[src/rtl/pipe_pkg.sv]
// Shared types and constants for the generic pipeline stage register.
package pipe_pkg;

    typedef enum logic [1:0] {
        ST_EMPTY = 2'd0,
        ST_BUSY  = 2'd1,
        ST_FULL  = 2'd2
    } state_t;

    localparam int OCC_W = 2;

    // Per-stage bundle widths (ID/EX boundary shown; others follow the same pattern)
    localparam int IDEX_CTRL_W = 16;
    localparam int IDEX_DATA_W = 32*4 + 5*3 + 26;

    // All-zero control: no register write, no memory access
    localparam logic [IDEX_CTRL_W-1:0] CTRL_NOP_DEFAULT = '0;

    // Number of entries held in a given state
    function automatic logic [OCC_W-1:0] occ_of(input state_t s);
        case (s)
            ST_EMPTY: occ_of = 2'd0;
            ST_BUSY:  occ_of = 2'd1;
            ST_FULL:  occ_of = 2'd2;
            default:  occ_of = 2'd0;
        endcase
    endfunction

endpackage

[src/rtl/pipe_slot.sv]
// One pipeline entry: control + datapath register with valid bit.
// Clearing forces control to the NOP pattern while the datapath holds.
module pipe_slot #(
    parameter int                CTRL_W   = 16,
    parameter int                DATA_W   = 32,
    parameter logic [CTRL_W-1:0] CTRL_NOP = '0
) (
    input  logic              clk,
    input  logic              rst,
    input  logic              i_clr,
    input  logic              i_load,
    input  logic [CTRL_W-1:0] i_ctrl,
    input  logic [DATA_W-1:0] i_data,
    output logic              o_valid,
    output logic [CTRL_W-1:0] o_ctrl,
    output logic [DATA_W-1:0] o_data
);

    logic              r_valid;
    logic [CTRL_W-1:0] r_ctrl;
    logic [DATA_W-1:0] r_data;

    // Entry register: reset > clear > load; datapath only changes on reset or load
    always_ff @(posedge clk) begin
        if (rst) begin
            r_valid <= 1'b0;
            r_ctrl  <= CTRL_NOP;
            r_data  <= '0;
        end else if (i_clr) begin
            r_valid <= 1'b0;
            r_ctrl  <= CTRL_NOP;
        end else if (i_load) begin
            r_valid <= 1'b1;
            r_ctrl  <= i_ctrl;
            r_data  <= i_data;
        end
    end

    assign o_valid = r_valid;
    assign o_ctrl  = r_ctrl;
    assign o_data  = r_data;

endmodule

[src/rtl/pipe_stage_reg.sv]
// Generic pipeline stage register with valid/ready flow control, flush
// and an optional 2-entry skid buffer (SKID=1, registered in_ready).
module pipe_stage_reg
    import pipe_pkg::*;
#(
    parameter int                DATA_W   = 32,
    parameter int                CTRL_W   = 16,
    parameter logic [CTRL_W-1:0] CTRL_NOP = CTRL_W'(CTRL_NOP_DEFAULT),
    parameter int                SKID     = 1
) (
    input  logic              clk,
    input  logic              rst,
    input  logic              flush,
    input  logic              in_valid,
    output logic              in_ready,
    input  logic [CTRL_W-1:0] in_ctrl,
    input  logic [DATA_W-1:0] in_data,
    output logic              out_valid,
    input  logic              out_ready,
    output logic [CTRL_W-1:0] out_ctrl,
    output logic [DATA_W-1:0] out_data,
    output logic [OCC_W-1:0]  occupancy
);

    state_t            r_state;
    state_t            w_state_nxt;
    logic              w_in_fire;
    logic              w_out_fire;
    logic              w_load_out;
    logic              w_clr_out;
    logic              w_load_skid;
    logic              w_clr_skid;
    logic              w_out_valid;
    logic              w_skid_valid;
    logic [CTRL_W-1:0] w_skid_ctrl;
    logic [DATA_W-1:0] w_skid_data;
    logic [CTRL_W-1:0] w_out_src_ctrl;
    logic [DATA_W-1:0] w_out_src_data;

    assign w_in_fire  = in_valid & in_ready;
    assign w_out_fire = w_out_valid & out_ready;

    // State register
    always_ff @(posedge clk) begin
        if (rst) begin
            r_state <= ST_EMPTY;
        end else begin
            r_state <= w_state_nxt;
        end
    end

    // Next-state and slot load/clear decode; flush overrides normal flow
    always_comb begin
        w_state_nxt = r_state;
        w_load_out  = 1'b0;
        w_clr_out   = 1'b0;
        w_load_skid = 1'b0;
        w_clr_skid  = 1'b0;
        if (flush) begin
            w_state_nxt = ST_EMPTY;
            w_clr_out   = 1'b1;
            w_clr_skid  = 1'b1;
        end else begin
            case (r_state)
                ST_EMPTY: begin
                    if (w_in_fire) begin
                        w_state_nxt = ST_BUSY;
                        w_load_out  = 1'b1;
                    end
                end
                ST_BUSY: begin
                    if (w_in_fire && w_out_fire) begin
                        w_load_out = 1'b1;
                    end else if (w_in_fire) begin
                        if (SKID != 0) begin
                            w_state_nxt = ST_FULL;
                            w_load_skid = 1'b1;
                        end else begin
                            w_load_out = 1'b1;
                        end
                    end else if (w_out_fire) begin
                        w_state_nxt = ST_EMPTY;
                        w_clr_out   = 1'b1;
                    end
                end
                ST_FULL: begin
                    if (w_out_fire) begin
                        w_state_nxt = ST_BUSY;
                        w_load_out  = 1'b1;
                        w_clr_skid  = 1'b1;
                    end
                end
                default: begin
                    w_state_nxt = ST_EMPTY;
                end
            endcase
        end
    end

    // A valid skid entry is always older than the input beat, so it refills the output first
    assign w_out_src_ctrl = w_skid_valid ? w_skid_ctrl : in_ctrl;
    assign w_out_src_data = w_skid_valid ? w_skid_data : in_data;

    pipe_slot #(
        .CTRL_W   (CTRL_W),
        .DATA_W   (DATA_W),
        .CTRL_NOP (CTRL_NOP)
    ) u_out_slot (
        .clk     (clk),
        .rst     (rst),
        .i_clr   (w_clr_out),
        .i_load  (w_load_out),
        .i_ctrl  (w_out_src_ctrl),
        .i_data  (w_out_src_data),
        .o_valid (w_out_valid),
        .o_ctrl  (out_ctrl),
        .o_data  (out_data)
    );

    generate
        if (SKID != 0) begin : g_skid
            logic r_in_ready;

            pipe_slot #(
                .CTRL_W   (CTRL_W),
                .DATA_W   (DATA_W),
                .CTRL_NOP (CTRL_NOP)
            ) u_skid_slot (
                .clk     (clk),
                .rst     (rst),
                .i_clr   (w_clr_skid),
                .i_load  (w_load_skid),
                .i_ctrl  (in_ctrl),
                .i_data  (in_data),
                .o_valid (w_skid_valid),
                .o_ctrl  (w_skid_ctrl),
                .o_data  (w_skid_data)
            );

            // Registered ready: accept next cycle unless the stage is about to be full
            always_ff @(posedge clk) begin
                if (rst) begin
                    r_in_ready <= 1'b1;
                end else begin
                    r_in_ready <= (w_state_nxt != ST_FULL);
                end
            end

            assign in_ready = r_in_ready;
        end else begin : g_noskid
            assign w_skid_valid = 1'b0;
            assign w_skid_ctrl  = CTRL_NOP;
            assign w_skid_data  = '0;
            assign in_ready     = ~w_out_valid | out_ready;
        end
    endgenerate

    assign out_valid = w_out_valid;
    assign occupancy = occ_of(r_state);

endmodule

[config.mk]
export PLATFORM = ihp-sg13g2
export DESIGN_NAME = pipe_stage_reg
export DESIGN_NICKNAME = d
export VERILOG_FILES = /design/src/rtl/pipe_pkg.sv /design/src/rtl/pipe_slot.sv /design/src/rtl/pipe_stage_reg.sv
export SDC_FILE = /design/constraint.sdc
export NUM_CORES = 1
export LEC_CHECK = 0
export CAP_MARGIN = 25
export CORE_ASPECT_RATIO = 0.6
export CORE_MARGIN = 25
export CORE_UTILIZATION = 65
export DETAILED_ROUTE_END_ITERATION = 16
export DONT_BUFFER_PORTS = 1
export GPL_ROUTABILITY_DRIVEN = 0
export GPL_TIMING_DRIVEN = 1
export PLACE_DENSITY = 0.9
export SLEW_MARGIN = 30
export SYNTH_ARGS = -nofsm -noshare
export SYNTH_HDL_FRONTEND = slang
export SYNTH_SLANG_ARGS = --single-unit
[constraint.sdc]
create_clock -name clk -period 3.2 [get_ports clk]
set_input_delay 0.64 -clock clk [delete_from_list [all_inputs] [get_ports clk]]
set_output_delay 0.64 -clock clk [all_outputs]
set_load 0.02 [all_outputs]
==> run_results.csv, run 1 <==
group,metric,value,unit
sta,tns,0,ns
die,die_area,0.02917,mm²
sta,hold_violations,0,
power,pwr-share-clk,36.8,%
grt,grt_overflow,0,
power,p_int,2.567,mW
layout,layout.nets,694,
route,wirelength,19.01,mm
logic_synthesis,syn-cell-area,0.009306,mm²
layout,insertedDiodeCount,0,
clock_network,holdBufCountCts,0,
route,metal4RoutedLength,670,µm
clock_network,clk_latency,0.29,ns
critical_path,rrSetupSlack,1.49,ns
route,dr.pass1.iters,5,
die,n_tap_cell,0,
logic_synthesis,synth_top_area_share,53.17,%
sta,drv_fanout,1,
power,seqPwrFrac,58.7,%
sta,slew_viol_final,0,
grt,first_global_vias,4147,
place,portBuffers,0,
die,start_util,66.78,%
die,row_count,24,
run,max_cap_violations,0,
logic_synthesis,yosysTopAreaCell,"dfrbpq_1",
place,placed_area,0.009698,mm²
route,drc,0,
layout,fill_cells,580,
clock_network,cts_buffer_depth,2,
logic_synthesis,synthDistinctLibCells,27,
critical_path,crit_start,"in_ready$_SDFF_PP1_",
power,p_per_area,292.2,mW/mm²
status,status,"complete, but fails checks",
route,metal3_length,8.488,mm
power,p_sw,503.0,µW
sta,relSlewSlack,86.75,%
clock_network,cts_tree,"done",
clock_network,h-tree-depth,4,
route,wl_metal2,9.841,mm
route,routed-via-count,4072,
logic_synthesis,ys_ff_latch,101,
route,wl_per_cell,29.25,µm
clock_network,clkTransAtPathRegs,0.03,ns
clock_network,cts.sinks,101,
grt,grt_usage,8.861,%
layout,final_util,75.40,%
logic_synthesis,postSynthAreaPerCell,17.73,µm²
layout,final_area,0.01051,mm²
clock_network,postCtsResizedCells,0,
logic_synthesis,yosysSeqAreaShare,53.17,%
status,violations,"max-fanout violations",
clock_network,cts_setup_buffers,0,
grt,antenna_found_initial,0,
layout,area_growth,12.91,%
logic_synthesis,ys.flop_type,"dfrbpq_1",
critical_path,critPathKind,"reg2reg",
logic_synthesis,syn_inst,525,
critical_path,startpoint_type,"register",
power,p_leak,274.0,nW
logic_synthesis,yosysWarnings,1,
die,die_w,204.5,µm
power,vdd_drop_max,0.01182,V
critical_path,end_kind,"register",
critical_path,arrival,1.87,ns
critical_path,cp_max_fo,8,
worst_hold_path,min_from,"g_skid.u_skid_slot.o_data[31]$_SDFFE_PP0P_",
clock_network,cts_buffers,17,
die,core_area,0.01393,mm²
critical_path,r2r_start,"in_ready$_SDFF_PP1_",
route,drtIter0Drc,289,
power,power_frac_comb,4.5,%
critical_path,reg2reg_to,"g_skid.u_skid_slot.o_data[2]$_SDFFE_PP0P_",
critical_path,required,3.36,ns
die,ioPinCount,105,
die,die_y,142.7,µm
logic_synthesis,synthTopCellsByArea,"dfrbpq_1, a21oi_1, mux2_1",
route,ant_nets,0,
place,dp_hpwl,15.08,mm
grt,grt_max_degree,67,
critical_path,ff2ff_path_depth,7,
power,netSwitchingFraction,16.38,%
layout,drive_above_1_share,3.846,%
critical_path,endpoint,"g_skid.u_skid_slot.o_data[2]$_SDFFE_PP0P_",
sta,fin_crit_sh,53.29,%
sta,worst_pin_slew,0.3323,ns
sta,fin_crit,1.705,ns
sta,rsz0062_at_grt,"false",
sta,setup_violations,0,
route,vias_per_cell,6.265,
sta,skew,0.004884,ns
sta,fmax,0.5865,GHz
grt,grt_pass1_wl,29.15,mm
clock_network,root_buffer,"buf_8",
worst_hold_path,hold_path_class,"reg2reg",
[sequential cells by signal, indices dropped and copies added (netlist names)]
signal / flops
g_skid.u_skid_slot.o_ctrl: 16
g_skid.u_skid_slot.o_data: 32
g_skid.u_skid_slot.o_valid: 1
in_ready: 1
r_state: 2
u_out_slot.o_ctrl: 16
u_out_slot.o_data: 32
u_out_slot.o_valid: 1
[power by group through the flow]
stage	combinational [mW]	sequential, mW	clock, mW
after global routing	0.154	1.81	1.19
after global placement	0.124	1.82	0
final	0.137	1.80	1.13
after floorplan	0.133	1.80	0
after CTS	0.132	1.80	1.14
after detailed placement	0.130	1.82	0
[worst min-delay path by stage]
stage,slack [ns],end,cells after the start
after global routing,0.32,g_skid.u_skid_slot.o_ctrl[15]$_SDFFE_PP0P_,2
after detailed placement,0.29,g_skid.u_skid_slot.o_data[31]$_SDFFE_PP0P_,2
final,0.29,g_skid.u_skid_slot.o_data[31]$_SDFFE_PP0P_,2
after floorplan,0.28,g_skid.u_skid_slot.o_ctrl[10]$_SDFFE_PP0P_,2
after CTS,0.30,g_skid.u_skid_slot.o_data[31]$_SDFFE_PP0P_,2
after global placement,0.28,g_skid.u_skid_slot.o_data[2]$_SDFFE_PP0P_,2
[logic make-up (layout without fill, tap and decap cells)]
kind of cell | after synthesis | count (layout) | share of synthesized area [%]
flops | 101 | 101 | 53.17
mux | 48 | 48 | 9.359
buf+inv | 59 | 84 | 7.877
simple gates | 209 | 209 | 18.93
compound gates | 107 | 107 | 10.59
other cells | 1 | 101 | 0.07799
[area by class of cell]
type	count	area (µm²)	share of cell area, %
flip-flops and latches	101	4948	47.09
multi-input cells	364	3618	34.43
clock buffers	17	749.3	7.132
tie cells	101	733.0	6.976
repair buffers	51	372.0	3.540
clock inverters	11	59.88	0.5698
inverters	5	27.22	0.2590
[critical path: stages (launching register included)]
cell	delay, ns
dfrbpq_1	0.28
nand2_2	0.15
nor4_2	0.32
buf_1	0.23
buf_1	0.19
buf_1	0.21
nand2_1	0.11
a21oi_1	0.09
[cell usage after synthesis, types with 2 or more instances]
library cell and instances:
nand2_1 97, buf_1 19, nand2_2 2, buf_4 6, dfrbpq_1 101, mux2_1 48
buf_16 2, nand3_1 2, nor2_1 3, buf_2 17, a21oi_1 99, o21ai_1 4
buf_8 10, and2_1 2, nand2b_2 2, nor3_1 95, inv_1 5, a21o_1 2
[layout by cell type (no fill, tap or decap)]
master    instances
buf_16           16
buf_8             1
nand2_1          97
and2_1            2
a22oi_1           1
o21ai_1           4
a21oi_1          99
buf_1            50
nand2b_2          2
a21o_1            2
nor2_1            3
inv_1            16
and3_1            1
nor3_2            1
nand3_1           2
tiehi           101
or2_1             1
nand3b_1          1
dfrbpq_1        101
mux2_1           48
or4_1             1
nor4_2            1
nand2_2           2
a21oi_2           1
buf_2             1
nor3_1           95
[metal layers]
| layer | vias to the layer above | share of wire [%] | GRT usage [%] |
|---|---|---|---|
| Metal1 | 2028 | - | - |
| Metal2 | 1917 | 52 | 22.35 |
| Metal3 | 124 | 45 | 14.01 |
| Metal4 | 3 | 3.5 | 0.1562 |
| Metal5 | - | 0.063 | 0 |
[stage by stage]
stage               total power, mW  std cells  setup WS, ns  hold slack [ns]
detailed placement            1.950        622         1.220           0.2902
global placement              1.942        622         1.327           0.2817
floorplan                     1.938        625         1.761           0.2756
CTS                           3.077        650         1.501           0.2977
global route                  3.152        650         1.336           0.3152
finish                        3.070        650         1.495           0.2932
Power figures use the tool's default switching activity.
==> inputs of run 2 (changes only) <==
--- a/config.mk
+++ b/config.mk
@@ -5,15 +5,16 @@
 export SDC_FILE = /design/constraint.sdc
 export NUM_CORES = 1
 export LEC_CHECK = 0
+export ABC_AREA = 1
 export CAP_MARGIN = 25
 export CORE_ASPECT_RATIO = 0.6
 export CORE_MARGIN = 25
-export CORE_UTILIZATION = 65
+export CORE_UTILIZATION = 62
 export DETAILED_ROUTE_END_ITERATION = 16
 export DONT_BUFFER_PORTS = 1
 export GPL_ROUTABILITY_DRIVEN = 0
 export GPL_TIMING_DRIVEN = 1
-export PLACE_DENSITY = 0.9
+export PLACE_DENSITY = 0.86
 export SLEW_MARGIN = 30
 export SYNTH_ARGS = -nofsm -noshare
 export SYNTH_HDL_FRONTEND = slang
==> constraint.sdc (replaced) <==
create_clock -name clk -period 1.6 [get_ports clk]
set_input_delay 0.32 -clock clk [delete_from_list [all_inputs] [get_ports clk]]
set_output_delay 0.32 -clock clk [all_outputs]
set_load 0.02 [all_outputs]
==> run 2 against run 1 <==
Effect of this change: synthesized cell count up 26%; worst setup slack worse by 1.3 ns; fmax up 20%; sequential share of layout area down 2.8 points; core utilization down 1.5 points; die area up 5.5%; largest cell class unchanged; the flow still finishes with violations (max-fanout violations); via count up 8.9%; sequential power up 100%; clock power up 100%; combinational power rose to 2.6 times the previous value; flip-flop and latch count unchanged.
==> run_results.csv, run 2 <==
group,metric,value,unit
logic_synthesis,yosysTopAreaCell,"dfrbpq_1",
worst_hold_path,hold_path_class,"in2reg",
clock_network,postCtsResizedCells,0,
sta,drv_fanout,1,
sta,worst_pin_slew,0.2499,ns
die,ioPinCount,105,
logic_synthesis,ys.flop_type,"dfrbpq_1",
sta,fin_crit_sh,88.57,%
logic_synthesis,synth_common_cells,"nor2_1, dfrbpq_1, nand2_1, inv_1, a21oi_1",
grt,antenna_found_initial,0,
grt,grt_max_degree,35,
sta,fin_crit,1.417,ns
logic_synthesis,synthTopCellsByArea,"dfrbpq_1, nor2_1, a21oi_1",
logic_synthesis,postSynthAreaPerCell,14.43,µm²
layout,area_growth,16.57,%
sta,fmax,0.7056,GHz
place,portBuffers,0,
grt,grt_usage,8.468,%
logic_synthesis,synth_top_area_share,51.64,%
route,wl_per_cell,23.80,µm
sta,relSlewSlack,90.03,%
grt,grtUsagemetal3,13.21,%
grt,top_usage_layer,"Metal2",
route,vias_per_cell,5.436,
grt,grtUsagemetal4,0.08567,%
route,dr.pass1.iters,4,
grt,grt_pass1_wl,30.07,mm
grt,use_metal2,21.53,%
clock_network,cts_buffers,17,
clock_network,cts.sinks,101,
route,routed-via-count,4436,
status,status,"complete, but fails checks",
die,row_count,25,
critical_path,end_kind,"register",
clock_network,clk_latency,0.30,ns
logic_synthesis,ys_ff_latch,101,
critical_path,required,1.78,ns
sta,rsz0062_at_grt,"false",
clock_network,root_buffer,"buf_8",
power,vdd_drop_max,0.007218,V
sta,tns,0,ns
layout,mostFrequentLayoutCell,"nor2_1",
route,wirelength,19.42,mm
die,die_w,210.5,µm
critical_path,arrival,1.60,ns
logic_synthesis,post-synth-top-count-cell,"nor2_1",
logic_synthesis,syn-cell-area,0.009582,mm²
die,start_util,63.44,%
die,n_tap_cell,0,
status,violations,"max-fanout violations",
route,metal3_length,8.514,mm
place,dp_hpwl,15.55,mm
route,wl_metal2,10.34,mm
critical_path,cp_max_fo,8,
route,drtIter0Drc,358,
layout,layout_common_cells,"nor2_1, dfrbpq_1, tiehi",
die,die_y,146.3,µm
sta,slew_viol_final,0,
clock_network,clkTransAtPathRegs,0.03,ns
logic_synthesis,synthDistinctLibCells,21,
logic_synthesis,yosysSeqAreaShare,51.64,%
die,core_area,0.01510,mm²
route,drc,0,
layout,drive_above_1_share,4.044,%
logic_synthesis,syn_inst,664,
layout,insertedDiodeCount,0,
sta,hold_violations,0,
sta,setup_violations,0,
grt,first_global_vias,4394,
die,die_area,0.03079,mm²
critical_path,path_buf_inv,3,
route,ant_nets,0,
clock_network,cts_tree,"done",
critical_path,critPathKind,"reg2reg",
power,p_per_area,557.3,mW/mm²
grt,grt_overflow,0,
run,max_cap_violations,0,
critical_path,cp_top_family,"simple AND/OR/NAND/NOR gates",
clock_network,h-tree-depth,4,
sta,hold_ws,0.08816,ns
clock_network,holdBufCountCts,0,
critical_path,path_cells,"nand2_2 > inv_2 > nand2_2 > nand2_1 > buf_1 > buf_1 > nand3_1 > nand2_1 > nor2b_1",
logic_synthesis,yosysWarnings,1,
critical_path,critPathMaxStageDelay,0.27,ns
layout,layout.nets,860,
power,p_leak,310.9,nW
sta,skew,0.007346,ns
clock_network,cts_setup_buffers,0,
route,metal4RoutedLength,567,µm
clock_network,cts_buffer_depth,2,
critical_path,startpoint_type,"register",
critical_path,slowest_stage,"dfrbpq_1",
==> run 2: changes by cell type in the layout (fill, tap and decap cells not counted), sizes merged, moves of 2 or more <==
| cell | change |
|---|---|
| nor2 | +148 |
| inv | +51 |
| nor2b | +49 |
| a21oi | -48 |
| mux2 | -48 |
| nand3 | +48 |
| nor3 | -48 |
| nand2b | +46 |
| nand2 | -40 |
| buf | +20 |
| o21ai | -3 |
| a21o | -2 |
| and2 | -2 |
==> run 2: per-layer routing <==
layer   vias to the layer above  share of wire (%)
Metal1                     2350                  -
Metal2                     1987                 53
Metal3                       99                 44
Metal4                        0                2.9
Metal5                        -                  0
==> run 2: power breakdown <==
part	switching, mW	internal [mW]
combinational	0.200	0.149
sequential	0.0834	3.53
clock	0.745	1.52
==> run 2: final timing paths <==
kind,start,endpoint,slack (ns),cells after the start
setup reg to reg,u_out_slot.o_valid$_SDFFE_PP0P_,u_out_slot.o_data[20]$_SDFFE_PP0P_,0.18,9
setup / recovery,u_out_slot.o_valid$_SDFFE_PP0P_,u_out_slot.o_data[20]$_SDFFE_PP0P_,0.18,9
hold reg to reg,g_skid.u_skid_slot.o_data[10]$_SDFFE_PP0P_,g_skid.u_skid_slot.o_data[10]$_SDFFE_PP0P_,0.31,2
hold / removal,rst,g_skid.u_skid_slot.o_data[20]$_SDFFE_PP0P_,0.09,1
==> run 2: cell families (layout without fill, tap and decap cells) <==
kind of cell | Yosys count | count (layout) | synth area share (%)
other cells | 1 | 101 | 0.07574
simple gates | 406 | 406 | 34.73
flops | 101 | 101 | 51.64
compound gates | 53 | 53 | 5.075
buf+inv | 103 | 155 | 8.483
==> run 2: through the flow <==
step	utilization, %	area [µm²]	power (mW)	setup slack [ns]	instances
2_1_floorplan	-	10310	3.912	0.5290	764
3_3_place_gp	68.54	10350	3.969	0.2818	787
3_5_place_dp	68.59	10360	3.987	0.2101	788
4_1_cts	73.95	11170	6.259	0.1701	816
5_1_grt	73.95	11170	6.407	0.03751	816
6_report	73.95	11170	6.225	0.1828	816
==> run 2: cell type report <==
type                    instances  area (µm²)
clock buffers                  17       749.3
clock inverters                11       59.88
fillers                       673        3935
inverters                      56       313.9
multi-input cells             459        3814
flip-flops and latches        101        4948
tie cells                     101       733.0
repair buffers                 71       551.6
==> inputs of run 3 (changes only) <==
--- a/config.mk
+++ b/config.mk
@@ -7,14 +7,14 @@
 export LEC_CHECK = 0
 export ABC_AREA = 1
 export CAP_MARGIN = 25
-export CORE_ASPECT_RATIO = 0.6
+export CORE_ASPECT_RATIO = 1.75
 export CORE_MARGIN = 25
-export CORE_UTILIZATION = 62
+export CORE_UTILIZATION = 42
 export DETAILED_ROUTE_END_ITERATION = 16
 export DONT_BUFFER_PORTS = 1
 export GPL_ROUTABILITY_DRIVEN = 0
 export GPL_TIMING_DRIVEN = 1
-export PLACE_DENSITY = 0.86
+export PLACE_DENSITY = 0.63
 export SLEW_MARGIN = 30
 export SYNTH_ARGS = -nofsm -noshare
 export SYNTH_HDL_FRONTEND = slang
==> run 3 against run 2 <==
Effect of this change: cell count down 0.49%; clock-buffer cell count unchanged; worst hold slack worse by 0.0054 ns; the run still ends with max-fanout violations unresolved; clock power about the same.
==> run_results.csv, run 3 (synthesized netlist as in run 2, its figures left out) <==
group,metric,value,unit
worst_hold_path,hold_path_class,"in2reg",
layout,multiInputGateArea,0.003814,mm²
sta,drv_fanout,1,
route,routed-via-count,4281,
critical_path,required,1.79,ns
sta,slew_viol_final,0,
power,p_leak,746.7,nW
sta,worst_pin_slew,0.2588,ns
sta,skew,0.004135,ns
run,max_cap_violations,0,
route,vias_per_cell,5.272,
clock_network,holdBufCountCts,0,
sta,rsz0062_at_grt,"false",
route,drc,0,
critical_path,crit_start,"u_out_slot.o_valid$_SDFFE_PP0P_",
critical_path,cp_max_fo,8,
critical_path,critPathKind,"reg2reg",
clock_network,clkTransAtPathRegs,0.03,ns
critical_path,arrival,1.54,ns
layout,insertedDiodeCount,0,
sta,setup_violations,0,
grt,grt_usage,6.661,%
critical_path,end_kind,"register",
critical_path,r2r_start,"u_out_slot.o_valid$_SDFFE_PP0P_",
clock_network,postCtsResizedCells,0,
clock_network,cts_setup_buffers,0,
die,core_area,0.02227,mm²
layout,drive_above_1_share,3.941,%
grt,grt_overflow,0,
status,status,"complete, but fails checks",
layout,mostFrequentLayoutCell,"nor2_1",
layout,layout.nets,856,
clock_network,cts_buffers,17,
power,p_per_area,559.7,mW/mm²
layout,regArea,0.004948,mm²
die,start_util,43.03,%
clock_network,cts_buffer_depth,2,
die,die_w,164.2,µm
layout,layout_common_cells,"nor2_1, dfrbpq_1, tiehi",
sta,fin_crit_sh,84.78,%
die,die_y,249.8,µm
grt,first_global_vias,4281,
route,ant_nets,0,
route,wirelength,19.21,mm
layout,fill_cells,1307,
grt,antenna_found_initial,0,
power,vdd_drop_max,0.01450,V
sta,worst_slack,0.2435,ns
route,wl_per_cell,23.66,µm
layout,final_util,50.07,%
route,dr.pass1.iters,4,
route,drtIter0Drc,241,
grt,grt_max_degree,35,
sta,hold_violations,0,
clock_network,cts.sinks,101,
sta,hold_ws,0.08280,ns
sta,relSlewSlack,89.68,%
status,violations,"max-fanout violations",
clock_network,root_buffer,"buf_8",
die,ioPinCount,105,
clock_network,cts_tree,"done",
sta,fin_crit,1.356,ns
worst_hold_path,min_from,"rst",
die,n_tap_cell,0,
die,die_area,0.04101,mm²
die,row_count,52,
place,dp_hpwl,15.57,mm
critical_path,startpoint_type,"register",
grt,grt_pass1_wl,29.89,mm
layout,area_growth,16.34,%
place,post-place-ws,0.2269,ns
clock_network,clk_latency,0.30,ns
sta,fmax,0.7372,GHz
clock_network,h-tree-depth,4,
place,portBuffers,0,
sta,tns,0,ns
-- run 3: critical path: stages, from the launching register on --
cell and delay (ns):
dfrbpq_1 0.26, nand2_2 0.11, inv_2 0.06, nand2_2 0.05, nand2_1 0.11, buf_1 0.22, buf_1 0.23, nand3_1 0.11
nand2_1 0.06, nor2b_1 0.04
-- run 3: per-stage QoR --
step	instances	total power, mW	instance area, µm²
final	812	6.239	11150
after global routing	812	6.440	11150
after CTS	812	6.285	11150
after detailed placement	784	3.984	10340
after global placement	784	3.977	10340
after floorplan	764	3.912	10310
-- run 3: power breakdown --
group | switching [mW] | internal, mW
Clock | 0.770 | 1.52
Sequential | 0.0785 | 3.53
Combinational | 0.192 | 0.150
-- run 3: layout make-up --
| type | count | share of cell area [%] |
|---|---|---|
| Sequential cell | 101 | 44.38 |
| Multi-Input combinational cell | 459 | 34.21 |
| Clock buffer | 17 | 6.722 |
| Tie cell | 101 | 6.576 |
| Timing Repair Buffer | 67 | 4.753 |
| Inverter | 56 | 2.816 |
| Clock inverter | 11 | 0.5371 |
-- run 3: path summary, 6_finish.rpt --
kind / end / slack [ns] / cells after the start
min reg2reg: g_skid.u_skid_slot.o_data[12]$_SDFFE_PP0P_ / 0.30 / 2
min: g_skid.u_skid_slot.o_data[8]$_SDFFE_PP0P_ / 0.08 / 1
max reg2reg: u_out_slot.o_data[27]$_SDFFE_PP0P_ / 0.24 / 9
max: u_out_slot.o_data[27]$_SDFFE_PP0P_ / 0.24 / 9
-- run 3: routing by layer --
metal	global-route usage (%)	wire length, µm	up-vias
Metal1	-	-	2350
Metal2	17.00	10550	1858
Metal3	10.33	8352	73
Metal4	0	315	0
Metal5	0	0	-
